**src/rtl/sdram_arb_pkg.sv**
```systemverilog
// Shared types and helpers for the SDRAM host-port arbiter.
package sdram_arb_pkg;

    typedef enum logic [1:0] {
        ST_IDLE,
        ST_ISSUE,
        ST_WAIT,
        ST_RESP
    } arb_state_t;

    localparam int ADDR_W_DEF = 24;
    localparam int DATA_W_DEF = 16;

    // ceil(log2(n)), never below 1 so single-value counters still get a bit
    function automatic int clog2(input int n);
        int r;
        r = 0;
        for (int i = 0; i < 31; i++) begin
            if ((1 << i) < n) r = i + 1;
        end
        return (r < 1) ? 1 : r;
    endfunction

endpackage

```
**src/rtl/sdram_rr_pick.sv**
```systemverilog
// Combinational round-robin picker: first valid port at or after ptr, modulo NUM_PORTS.
module sdram_rr_pick
    import sdram_arb_pkg::*;
#(
    parameter int NUM_PORTS = 2,
    parameter int PTR_W     = clog2(NUM_PORTS)
) (
    input  logic [NUM_PORTS-1:0] valid,
    input  logic [PTR_W-1:0]     ptr,
    output logic [PTR_W-1:0]     grant,
    output logic                 any_valid
);

    logic [PTR_W-1:0] idx;

    // Scan from the far end down so the candidate closest to ptr wins last.
    always_comb begin
        grant     = '0;
        any_valid = 1'b0;
        idx       = '0;
        for (int k = NUM_PORTS - 1; k >= 0; k--) begin
            idx = PTR_W'((int'(ptr) + k) % NUM_PORTS);
            if (valid[idx]) begin
                grant     = idx;
                any_valid = 1'b1;
            end
        end
    end

endmodule

```
**src/rtl/sdram_host_arbiter.sv**
```systemverilog
// Round-robin sharing of the single sdram_controller host port between NUM_PORTS
// requesters; one transaction in flight, with an issue timeout that aborts stalled requests.
module sdram_host_arbiter
    import sdram_arb_pkg::*;
#(
    parameter int NUM_PORTS     = 2,
    parameter int ADDR_W        = ADDR_W_DEF,
    parameter int DATA_W        = DATA_W_DEF,
    parameter int ISSUE_TIMEOUT = 15
) (
    input  logic                        clk,
    input  logic                        rst,
    input  logic [NUM_PORTS-1:0]        req_valid,
    input  logic [NUM_PORTS-1:0]        req_we,
    input  logic [NUM_PORTS*ADDR_W-1:0] req_addr,
    input  logic [NUM_PORTS*DATA_W-1:0] req_wdata,
    output logic [NUM_PORTS-1:0]        req_ready,
    output logic [NUM_PORTS-1:0]        rsp_valid,
    output logic                        rsp_err,
    output logic [DATA_W-1:0]           rsp_data,
    output logic [ADDR_W-1:0]           haddr,
    output logic [DATA_W-1:0]           data_input,
    output logic                        rd_enable,
    output logic                        wr_enable,
    input  logic                        busy,
    input  logic [DATA_W-1:0]           data_output,
    output logic                        timeout_err
);

    localparam int PTR_W = clog2(NUM_PORTS);
    localparam int TMO_W = clog2(ISSUE_TIMEOUT + 1);
    localparam logic [TMO_W-1:0] TMO_LAST = TMO_W'(ISSUE_TIMEOUT - 1);
    localparam logic [TMO_W-1:0] TMO_MAX  = TMO_W'(ISSUE_TIMEOUT);
    localparam logic [PTR_W-1:0] PTR_TOP  = PTR_W'(NUM_PORTS - 1);

    arb_state_t       state;
    logic [PTR_W-1:0] ptr;
    logic [PTR_W-1:0] grant;
    logic [PTR_W-1:0] pick;
    logic             any_valid;
    logic             we_q;
    logic [TMO_W-1:0] tmo_cnt;

    sdram_rr_pick #(
        .NUM_PORTS (NUM_PORTS),
        .PTR_W     (PTR_W)
    ) u_pick (
        .valid     (req_valid),
        .ptr       (ptr),
        .grant     (pick),
        .any_valid (any_valid)
    );

    always_ff @(posedge clk or posedge rst) begin
        if (rst) begin
            state       <= ST_IDLE;
            ptr         <= '0;
            grant       <= '0;
            we_q        <= 1'b0;
            tmo_cnt     <= '0;
            req_ready   <= '0;
            rsp_valid   <= '0;
            rsp_err     <= 1'b0;
            rsp_data    <= '0;
            haddr       <= '0;
            data_input  <= '0;
            rd_enable   <= 1'b0;
            wr_enable   <= 1'b0;
            timeout_err <= 1'b0;
        end else begin
            req_ready <= '0;
            rsp_valid <= '0;
            case (state)
                ST_IDLE: begin
                    // A busy controller (init/refresh) blocks new grants.
                    if (!busy && any_valid) begin
                        grant            <= pick;
                        ptr              <= (pick == PTR_TOP) ? '0 : pick + 1'b1;
                        haddr            <= req_addr[int'(pick)*ADDR_W +: ADDR_W];
                        data_input       <= req_wdata[int'(pick)*DATA_W +: DATA_W];
                        we_q             <= req_we[pick];
                        wr_enable        <= req_we[pick];
                        rd_enable        <= !req_we[pick];
                        req_ready[pick]  <= 1'b1;
                        tmo_cnt          <= '0;
                        state            <= ST_ISSUE;
                    end
                end
                ST_ISSUE: begin
                    if (busy) begin
                        rd_enable <= 1'b0;
                        wr_enable <= 1'b0;
                        state     <= ST_WAIT;
                    end else if (tmo_cnt == TMO_LAST) begin
                        rd_enable        <= 1'b0;
                        wr_enable        <= 1'b0;
                        timeout_err      <= 1'b1;
                        rsp_err          <= 1'b1;
                        rsp_valid[grant] <= 1'b1;
                        state            <= ST_RESP;
                    end else begin
                        tmo_cnt <= (tmo_cnt == TMO_MAX) ? tmo_cnt : tmo_cnt + 1'b1;
                    end
                end
                ST_WAIT: begin
                    if (!busy) begin
                        if (!we_q) rsp_data <= data_output;
                        rsp_err          <= 1'b0;
                        rsp_valid[grant] <= 1'b1;
                        state            <= ST_RESP;
                    end
                end
                ST_RESP: begin
                    rsp_err <= 1'b0;
                    state   <= ST_IDLE;
                end
                default: state <= ST_IDLE;
            endcase
        end
    end

endmodule

```
**config.mk**
```make
export PLATFORM = asap7
export DESIGN_NAME = sdram_host_arbiter
export DESIGN_NICKNAME = d
export VERILOG_FILES = /design/src/rtl/sdram_arb_pkg.sv /design/src/rtl/sdram_rr_pick.sv /design/src/rtl/sdram_host_arbiter.sv
export SDC_FILE = /design/constraint.sdc
export NUM_CORES = 1
export LEC_CHECK = 0
export ABC_CLOCK_PERIOD_IN_PS = 660
export BUFFER_PORTS_ARGS = -buffer_cell BUFx3_ASAP7_75t_R
export CAP_MARGIN = 20
export CORE_UTILIZATION = 40
export CORNER = WC
export CTS_BUF_LIST = BUFx16f_ASAP7_75t_R
export CTS_CLUSTER_SIZE = 25
export DETAILED_ROUTE_END_ITERATION = 6
export PLACE_DENSITY = 0.75
export REMOVE_ABC_BUFFERS = 1
export SETUP_SLACK_MARGIN = 50.0
export SKIP_CTS_REPAIR_TIMING = 1
export SLEW_MARGIN = 0
export SYNTH_ARGS = -nofsm -noshare
export SYNTH_HDL_FRONTEND = slang
export SYNTH_SLANG_ARGS = --single-unit
```
**constraint.sdc**
```tcl
# times in ps, capacitances in fF
create_clock -name clk -period 660 [get_ports clk]
set_clock_uncertainty 20 [all_clocks]
set_input_delay 33 -clock clk [delete_from_list [all_inputs] [get_ports clk]]
set_output_delay 33 -clock clk [all_outputs]
set_load 1 [all_outputs]
```
After elaboration in Yosys (flattened, before gate mapping)
Index checks and enable logic that the tools add are counted.
Operators by class
  $add $sub $neg: 3
  shift-type cells: 2
  $lt $le $gt $ge: 6
  reduce and logical (&&, ||, !) cells: 15
  bitwise gates (word level): 2
  muxes and demuxes: 41
  eq/ne operators: 12
  multipliers: 1
Operators by type and width (count)
  variable part select 48 x 7 -> 24 bit: 1
  variable part select 32 x 6 -> 16 bit: 1
  2-to-1 mux 1 bit: 20
  2-to-1 mux 2 bit: 9
  2-to-1 mux 4 bit: 4
  inequality test 2 bit (second input constant): 6
  AND reduction 3 bit: 4
  equality test 4 bit (second input constant): 2
  < comparator 1 x 2 -> 1 bit (second input constant): 4
  case mux 2 bit (4 select lines): 1
  case mux 4 bit (2 select lines): 1
  AND reduction 5 bit: 1
  adder 4 x 1 -> 4 bit (second input constant): 1
  equality test 2 bit (second input constant): 2
  case mux 1 bit (2 select lines): 2
  case mux 2 bit (2 select lines): 1
  AND reduction 4 bit: 1
  logical AND 1 bit: 3
  multiplier 1 x 2 -> 3 bit (second input constant): 1
  inequality test 3 bit (second input constant): 1
  case mux 1 bit (3 select lines): 1
  nonzero test 3 bit: 1
  adder 1 bit (second input constant): 2
  demux 1 bit (select 1 bit): 2
  7 further kinds: 10
Word-level totals
  flip-flop bits (word level): 73

Depth between registers and ports, before layout
Gate-level depths: netlist (run 1).
  word-level depth: 11
  depth in mapped cells: 7
  depth with buffers taken out: 4

Modules after synthesis
Synthesis (run 1) repeated with hierarchy kept, for this count alone.
Second synthesis, totals
  cells, all modules: 417
  area total of the unflattened synthesis: 56.250 µm²
Modules (own cells, without submodules)
  sdram_host_arbiter: sequential area each 27.673 µm², times used 1, cells each 414, area each 55.987 µm²
  sdram_rr_pick: sequential area each 0.000 µm², times used 1, cells each 3, area each 0.262 µm²

Least setup slack after synthesis (run 1)
OpenSTA, ideal clock, no wires.
  path type: flip-flop to flip-flop
  from: reg state[0]
  to: reg rsp_data[1]
  library setup time: 34.1 ps
  path slack: 295.8 ps
  stages on the path, launching flop included: 7
  required time: 605.9 ps
  data arrival time: 310.1 ps
  cell sequence: DFFASRHQNx1 > BUFx4f > INVx2 > OR4x1 > BUFx3 > NAND2x1 > OA21x2
On the way
  longest elaborated chain between the ends: 2
Ends and longest elaborated chain
  start, declared: RTL line sdram_host_arbiter.sv:36  | arb_state_t state;
  start signal, assigned: RTL line sdram_host_arbiter.sv:56  | state <= ST_IDLE;
  start signal, assigned: RTL line sdram_host_arbiter.sv:86  | state <= ST_ISSUE;
  start signal, assigned: RTL line sdram_host_arbiter.sv:93  | state <= ST_WAIT;
  equality test 2 bit: RTL line sdram_host_arbiter.sv:73  | case (state)
  AND reduction 3 bit (no line)
  end signal, assigned: RTL line sdram_host_arbiter.sv:107  | if (!we_q) rsp_data <= data_output;
  end, declared: RTL line sdram_host_arbiter.sv:20  | output logic [DATA_W-1:0] rsp_data,
Every way passes these cells.
A chain may end at the register's enable or synchronous reset.

Final worst setup path (run 1)
  from: reg state[0]
  to: reg haddr[18]
On the way
  longest elaborated chain between the ends: 2
Ends and longest elaborated chain
  zero test 2 bit: RTL line sdram_host_arbiter.sv:73
  AND reduction 2 bit (no line)
  end signal, assigned: RTL line sdram_host_arbiter.sv:79  | haddr <= req_addr[int'(pick)*ADDR_W +: ADDR_W];
  end, declared: RTL line sdram_host_arbiter.sv:21  | output logic [ADDR_W-1:0] haddr,
Every way passes these cells.

==> impl_table.tex, run 1 <==
\begin{tabular}{lr}
\hline
Metric & Value \\
\hline
\multicolumn{2}{l}{\textbf{Status}} \\
Result of the run & finished, final reports clean \\
\multicolumn{2}{l}{\textbf{Timing}} \\
Worst slew margin & 0.258 \\
Post-route worst setup slack & 101 ps \\
Achievable clock frequency & 1790 MHz \\
Final number of hold-violating endpoints & 0 \\
Unrepaired setup endpoints after global routing & no \\
Fin crit share & 0.848 \\
Actual transition at the worst max-transition pin & 237 ps \\
Number of endpoints failing setup at the final stage & 0 \\
Final max-slew violation count & 0 \\
Min cycle time layout & 559 ps \\
\multicolumn{2}{l}{\textbf{Finish}} \\
Post-Route Utilization & 0.584 \\
Final Instance Count excl. Fillers & 758 \\
Share of post-route cells with drive strength above 1 & 0.415 \\
Most frequent cells in the layout & BUFx3\_ASAP7\_75t\_R (167), INVx1\_ASAP7\_75t\_R (74), DFFASRHQNx1\_ASAP7\_75t\_R (73), TIEHIx1\_ASAP7\_75t\_R (73), BUFx2\_ASAP7\_75t\_R (67) \\
Number of nets in the layout & 772 \\
Antenna diodes & 0 \\
Commonest non-fill, non-tap cell in the layout & BUFx3\_ASAP7\_75t\_R \\
Layout-stage area growth over the synthesis result & 43.9\% \\
\multicolumn{2}{l}{\textbf{Drt}} \\
Number of iterations in the first detailed-routing pass & 3 \\
Total length of routed wires & 1310 um \\
Post-DRT Antenna Nets & 0 \\
DRC & 0 \\
1st-iter DRT viols & 54 \\
Via total after detailed routing & 4592 \\
Vias per Instance & 6.06 \\
Detailed-route wire length per cell & 1.72 um \\
\multicolumn{2}{l}{\textbf{Placed design}} \\
Pre-CTS worst setup slack & 126 ps \\
RD Place Congestion & 0.553 \\
\# placed instances & 685 \\
Estimated wirelength of the detail-placed design & 964 um \\
Number of port buffers & 166 \\
\multicolumn{2}{l}{\textbf{Setup path}} \\
Largest driver fanout on the critical path & 32 \\
Delay of the slowest critical-path stage & 129 ps \\
Crit start category & register \\
Critical path endpoint category & register \\
Beginning of the critical path & state[0]\$\_DFFE\_PP0P\_ \\
Data arrival time of the worst path & 569 ps \\
Required time of the worst setup path & 670 ps \\
R2R Path Start & state[0]\$\_DFFE\_PP0P\_ \\
Slowest cell on the critical path & DFFASRHQNx1\_ASAP7\_75t\_R \\
Cell-by-cell listing of the critical path & NAND2x1 > OR3x1 > BUFx5 > AOI211x1 > BUFx2 > AOI21x1 \\
Kind of critical path & reg2reg \\
\multicolumn{2}{l}{\textbf{Pwr}} \\
Switching part of the total power & 0.311 \\
Relative contribution of combinational cells to total power & 0.373 \\
Share of total power in the clock network & 0.229 \\
Power density relative to cell area & 5980 nW/um\^{}2 \\
Maximum vdd drop & 1650 uV \\
Pint & 341 uW \\
Static leakage & 826 nW \\
Net switching power of the design & 154 uW \\
Total chip power & 495 uW \\
Sequential fraction of design power & 0.399 \\
\multicolumn{2}{l}{\textbf{Global routing}} \\
Maximum number of pins on one net before global-route repair & 52 \\
Overall routing resource usage & 0.0803 \\
Remaining global-route overflow & 0 \\
First-pass GRT wire length & 2030 um \\
Number of global-route vias before repair & 4326 \\
\multicolumn{2}{l}{\textbf{Synthesis}} \\
Total number of yosys warnings & 1 \\
Sequential cell area fraction in the yosys report & 0.481 \\
Synthesized cell area & 57.5 sq um \\
Gate count after technology mapping & 381 \\
Async S/R FF share, synth & 1.00 \\
Post-synthesis register bit count & 73 \\
Count of unique library cells instantiated by Yosys & 32 \\
Avg Cell Area, Syn & 0.151 sq um \\
Most common flop cell mapped by yosys & DFFASRHQNx1\_ASAP7\_75t\_R \\
Library cell with the largest summed area after synthesis & DFFASRHQNx1\_ASAP7\_75t\_R \\
Yosys top cell area share & 0.481 \\
Biggest area contributors in the synthesized netlist & DFFASRHQNx1\_ASAP7\_75t\_R (48\%), AOI211x1\_ASAP7\_75t\_R (12\%), AOI21x1\_ASAP7\_75t\_R (8.5\%), AND3x1\_ASAP7\_75t\_R (6.8\%), INVx1\_ASAP7\_75t\_R (5.6\%) \\
\multicolumn{2}{l}{\textbf{Die}} \\
Die Ht & 14.0 um \\
Area inside the core boundary & 142 sq um \\
Floorplan row count & 44 \\
Die area & 196 sq um \\
Number of top-level pins & 167 \\
Horiz. Die Dim & 14.0 um \\
Initial Util & 0.406 \\
\multicolumn{2}{l}{\textbf{Worst hold path}} \\
Classification of the worst-slack hold path & in2reg \\
Startpoint of the tightest hold check path & req\_addr[30] \\
\multicolumn{2}{l}{\textbf{Clocking}} \\
Number of levels the H-tree was split into & 3 \\
Cell at the root of the clock tree & BUFx16f\_ASAP7\_75t\_R \\
Buffer levels on the longest clock path & 2 \\
Worst-path clk slew & 14 ps \\
Num CTS Buffers & 9 \\
Sink count of the clock tree & 73 \\
TritonCTS clock tree & done \\
Latest clock arrival within the worst-skew pair & 67 ps \\
\multicolumn{2}{l}{\textbf{Flow run}} \\
Number of max-cap violations & 0 \\
\hline
\end{tabular}
cells in the mapped netlist, types with 2 or more instances:
cell type	instances
OAI21x1_ASAP7_75t_R	2
OA21x2_ASAP7_75t_R	18
OR3x1_ASAP7_75t_R	3
BUFx4f_ASAP7_75t_R	6
AOI211x1_ASAP7_75t_R	40
DFFASRHQNx1_ASAP7_75t_R	73
BUFx2_ASAP7_75t_R	12
BUFx6f_ASAP7_75t_R	6
OR4x1_ASAP7_75t_R	2
OR2x2_ASAP7_75t_R	2
AND3x1_ASAP7_75t_R	45
NOR2x1_ASAP7_75t_R	2
AND2x2_ASAP7_75t_R	5
AO21x1_ASAP7_75t_R	9
BUFx4_ASAP7_75t_R	2
AND4x1_ASAP7_75t_R	2
AO32x1_ASAP7_75t_R	2
AOI21x1_ASAP7_75t_R	42
INVx1_ASAP7_75t_R	74
BUFx3_ASAP7_75t_R	4
OAI22x1_ASAP7_75t_R	2
NAND2x1_ASAP7_75t_R	18
path summary, 6_finish.rpt:
check	end	slack [ps]	depth (start not counted)
min in group asynchronous	rsp_data[8]$_DFFE_PP0P_	1	2
setup / recovery	haddr[18]$_DFFE_PP0P_	101	6
hold reg to reg	rd_enable$_DFFE_PP0P_	63	1
setup reg to reg	haddr[18]$_DFFE_PP0P_	101	6
hold / removal	haddr[6]$_DFFE_PP0P_	0.5	4
max in group asynchronous	haddr[10]$_DFFE_PP0P_	444	3
through the flow:
stage                     hold WS, ps  TNS [ps]  cell area, sq um
after CTS                       -20.6         0              78.4
after detailed placement         51.6         0              75.3
final                           0.520         0              82.8
after global placement           51.2         0              75.3
after floorplan                  21.7    -14869              57.4
after global routing            0.661         0              82.8
worst max-delay path: cells and delay by family, from the launching register on:
family                 cells  cell delay [ps]
buffers and inverters      2              157
AND/OR/NAND/NOR            2              155
flip-flops                 1              129
AO/OA/AOI/OAI              2               49
layer usage:
| metal | up-vias | wire length, um | GRT usage |
|---|---|---|---|
| M2 | 2432 | 442 | 0.168 |
| M6 | 2 | 0 | 0 |
| M5 | 2 | 94 | 0.0403 |
| M3 | 286 | 631 | 0.153 |
| M7 | - | 0 | 0 |
| M4 | 104 | 139 | 0.0352 |
| M1 | 1766 | - | - |
cells by family (layout without fill, tap and decap cells):
kind of cell,Yosys count,after routing,synth area share
simple gates,82,82,0.128
buf+inv,106,323,0.114
flops,73,73,0.481
other cells,1,73,0.000760
compound gates,119,119,0.276
registers in the layout, summed over array words and instances (netlist names):
name	cells
tmo_cnt	4
rd_enable	1
rsp_valid	2
haddr	24
rsp_data	16
data_input	16
rsp_err	1
wr_enable	1
ptr	1
timeout_err	1
grant	1
state	2
req_ready	2
we_q	1
power by group through the flow:
stage                     Combinational (mW)  Clock, mW  Sequential [mW]
after floorplan                        0.108          0            0.195
after global placement                 0.179          0            0.198
after detailed placement               0.181          0            0.199
after CTS                              0.182      0.115            0.198
after global routing                   0.196      0.119            0.201
final                                  0.185      0.113            0.197
final cells by class:
class                   instances  area (sq um)
flip-flops and latches         73          27.7
tie cells                      73          3.19
clock buffers                   9          2.89
repair buffers                236          19.7
clock inverters                 3         0.160
inverters                      75          3.32
fillers                       713          59.0
well taps                      88          2.57
multi-input cells             201          23.3
No activity file was read; power rests on OpenSTA's default activity.
==> run 2, diff against run 1 <==
--- a/config.mk
+++ b/config.mk
@@ -5,7 +5,7 @@
 export SDC_FILE = /design/constraint.sdc
 export NUM_CORES = 1
 export LEC_CHECK = 0
-export ABC_CLOCK_PERIOD_IN_PS = 660
+export ABC_CLOCK_PERIOD_IN_PS = 530
 export BUFFER_PORTS_ARGS = -buffer_cell BUFx3_ASAP7_75t_R
 export CAP_MARGIN = 20
 export CORE_UTILIZATION = 40
==> constraint.sdc (replaced) <==
# times in ps, capacitances in fF
create_clock -name clk -period 530 [get_ports clk]
set_clock_uncertainty 20 [all_clocks]
set_input_delay 26.5 -clock clk [delete_from_list [all_inputs] [get_ports clk]]
set_output_delay 26.5 -clock clk [all_outputs]
set_load 1 [all_outputs]
==> run 2 against run 1 <==
Against the previous run:
- the run now ends with negative hold slack unresolved
- sequential power increased by 24%
- power increased by 27%
- non-clock buffer count increased by 19
- maximum frequency increased by 20%
- final cell count increased by 3.0%
- sequential share of layout area decreased by 0.71 points
- clock power increased by 32%
- largest cell class unchanged
==> impl_table.tex, run 2 (synthesis gave the netlist of run 1 again) <==
\begin{tabular}{lr}
\hline
Metric & Value \\
\hline
\multicolumn{2}{l}{\textbf{Pwr}} \\
Static leakage & 857 nW \\
Total chip power & 629 uW \\
Power density relative to cell area & 7440 nW/um\^{}2 \\
Maximum vdd drop & 2120 uV \\
\multicolumn{2}{l}{\textbf{Finish}} \\
Number of flip-flops under the largest register name & 24 \\
Antenna diodes & 0 \\
Most frequent cells in the layout & BUFx3\_ASAP7\_75t\_R (172), BUFx2\_ASAP7\_75t\_R (81), INVx1\_ASAP7\_75t\_R (73), DFFASRHQNx1\_ASAP7\_75t\_R (73), TIEHIx1\_ASAP7\_75t\_R (73) \\
Final Instance Count excl. Fillers & 781 \\
Share of post-route cells with drive strength above 1 & 0.436 \\
Largest regs & haddr: 24 flops, data\_input: 16 flops, rsp\_data: 16 flops \\
Commonest non-fill, non-tap cell in the layout & BUFx3\_ASAP7\_75t\_R \\
Fill cell instance count of the final layout & 703 \\
Largest register by flop count & haddr \\
Layout-stage area growth over the synthesis result & 47.0\% \\
Number of nets in the layout & 791 \\
\multicolumn{2}{l}{\textbf{Setup path}} \\
Data arrival time of the worst path & 477 ps \\
Cell-by-cell listing of the critical path & NAND2x2 > BUFx3 > AND3x1 > AOI21x1 > OAI22x1 > BUFx2 \\
Largest driver fanout on the critical path & 25 \\
Crit start category & register \\
Internal reg-to-reg setup slack & 65 ps \\
Largest delay share family, worst path & simple AND/OR/NAND/NOR gates \\
Buf+Inv Stages, Crit Path & 2 \\
Critical path endpoint category & register \\
Kind of critical path & reg2reg \\
Required time of the worst setup path & 542 ps \\
Delay of the slowest critical-path stage & 108 ps \\
Slowest cell on the critical path & DFFASRHQNx1\_ASAP7\_75t\_R \\
\multicolumn{2}{l}{\textbf{Global routing}} \\
First-pass GRT wire length & 2070 um \\
Overall routing resource usage & 0.0814 \\
Maximum number of pins on one net before global-route repair & 41 \\
Remaining global-route overflow & 0 \\
Number of global-route vias before repair & 4400 \\
\multicolumn{2}{l}{\textbf{Clocking}} \\
Number of levels the H-tree was split into & 3 \\
Buffer levels on the longest clock path & 2 \\
Sink count of the clock tree & 73 \\
TritonCTS clock tree & done \\
Cell at the root of the clock tree & BUFx16f\_ASAP7\_75t\_R \\
Worst-path clk slew & 16 ps \\
Num CTS Buffers & 9 \\
Latest clock arrival within the worst-skew pair & 65 ps \\
\multicolumn{2}{l}{\textbf{Timing}} \\
Number of endpoints failing setup at the final stage & 0 \\
Achievable clock frequency & 2150 MHz \\
Final number of hold-violating endpoints & 16 \\
Post-route worst setup slack & 65.1 ps \\
Hold slack final & -5.73 ps \\
Actual transition at the worst max-transition pin & 186 ps \\
Final max-slew violation count & 0 \\
Worst slew margin & 0.417 \\
Min cycle time layout & 465 ps \\
Fin crit share & 0.877 \\
Unrepaired setup endpoints after global routing & no \\
\multicolumn{2}{l}{\textbf{Drt}} \\
Via total after detailed routing & 4777 \\
DRC & 0 \\
Detailed-route wire length per cell & 1.73 um \\
Post-DRT Antenna Nets & 0 \\
Vias per Instance & 6.12 \\
Number of iterations in the first detailed-routing pass & 3 \\
1st-iter DRT viols & 125 \\
Total length of routed wires & 1350 um \\
\multicolumn{2}{l}{\textbf{Placed design}} \\
\# placed instances & 688 \\
RD Place Congestion & 0.545 \\
Estimated wirelength of the detail-placed design & 1010 um \\
Number of port buffers & 166 \\
Pre-CTS worst setup slack & 72.2 ps \\
\multicolumn{2}{l}{\textbf{Die}} \\
Number of top-level pins & 167 \\
Area inside the core boundary & 142 sq um \\
Initial Util & 0.406 \\
Floorplan row count & 44 \\
Die Ht & 14.0 um \\
Horiz. Die Dim & 14.0 um \\
Die area & 196 sq um \\
\multicolumn{2}{l}{\textbf{Status}} \\
Failing checks & negative hold slack \\
Result of the run & complete, but fails checks \\
\multicolumn{2}{l}{\textbf{Worst hold path}} \\
Classification of the worst-slack hold path & in2reg \\
\multicolumn{2}{l}{\textbf{Flow run}} \\
Number of max-cap violations & 0 \\
\hline
\end{tabular}
-- run 2: changes by cell type in the layout (fill, tap and decap cells not counted) --
cell,previous run,this run
BUFx2_ASAP7_75t_R,67,81
BUFx3_ASAP7_75t_R,167,172
INVx2_ASAP7_75t_R,3,5
INVx4_ASAP7_75t_R,0,2
BUFx5_ASAP7_75t_R,2,1
BUFx6f_ASAP7_75t_R,0,1
INVx1_ASAP7_75t_R,74,73
INVx3_ASAP7_75t_R,1,2
-- run 2: final cells by class --
| cell class | instances | area (sq um) | area share |
|---|---|---|---|
| timing repair buffer | 255 | 21.2 | 0.251 |
| multi-input combinational | 201 | 23.3 | 0.275 |
| tie | 73 | 3.19 | 0.0377 |
| clock buffer | 9 | 2.89 | 0.0341 |
| sequential | 73 | 27.7 | 0.327 |
| tap | 88 | 2.57 | 0.0303 |
| inverter | 75 | 3.32 | 0.0393 |
| clock inverter | 7 | 0.481 | 0.00569 |
-- run 2: final timing paths --
kind / startpoint / endpoint / cells after the start
min reg2reg: data_input[6]$_DFFE_PP0P_ / data_input[6]$_DFFE_PP0P_ / 1
max reg2reg: ptr$_DFFE_PP0P_ / wr_enable$_DFFE_PP0P_ / 6
min: req_addr[42] / haddr[18]$_DFFE_PP0P_ / 4
max: ptr$_DFFE_PP0P_ / wr_enable$_DFFE_PP0P_ / 6
min in group asynchronous: rst / rsp_data[8]$_DFFE_PP0P_ / 3
max in group asynchronous: rst / haddr[10]$_DFFE_PP0P_ / 4
-- run 2: through the flow --
step,area [sq um],util,TNS (ps)
2_1_floorplan,57.4,-,-21499
3_3_place_gp,75.6,0.533,0
3_5_place_dp,75.6,0.533,0
4_1_cts,79.0,0.557,0
5_1_grt,84.6,0.597,0
6_report,84.6,0.597,0
-- run 2: report_power, final --
part | total (mW) | internal [mW] | switching [mW]
clock network | 0.149 | 0.0944 | 0.0544
registers | 0.245 | 0.203 | 0.0415
logic | 0.236 | 0.132 | 0.103
-- run 2: tightest hold or removal path, stage by stage --
cell and delay [ps]:
BUFx3_ASAP7_75t_R 21, AND3x1_ASAP7_75t_R 23, AOI211x1_ASAP7_75t_R 17, AOI21x1_ASAP7_75t_R 13
-- run 2: layer usage --
layer	vias up	wire length (um)	track usage
M4	98	141	0.0295
M7	-	0	0
M2	2548	465	0.178
M5	2	93	0.0371
M6	2	0	0
M3	319	648	0.156
M1	1808	-	-
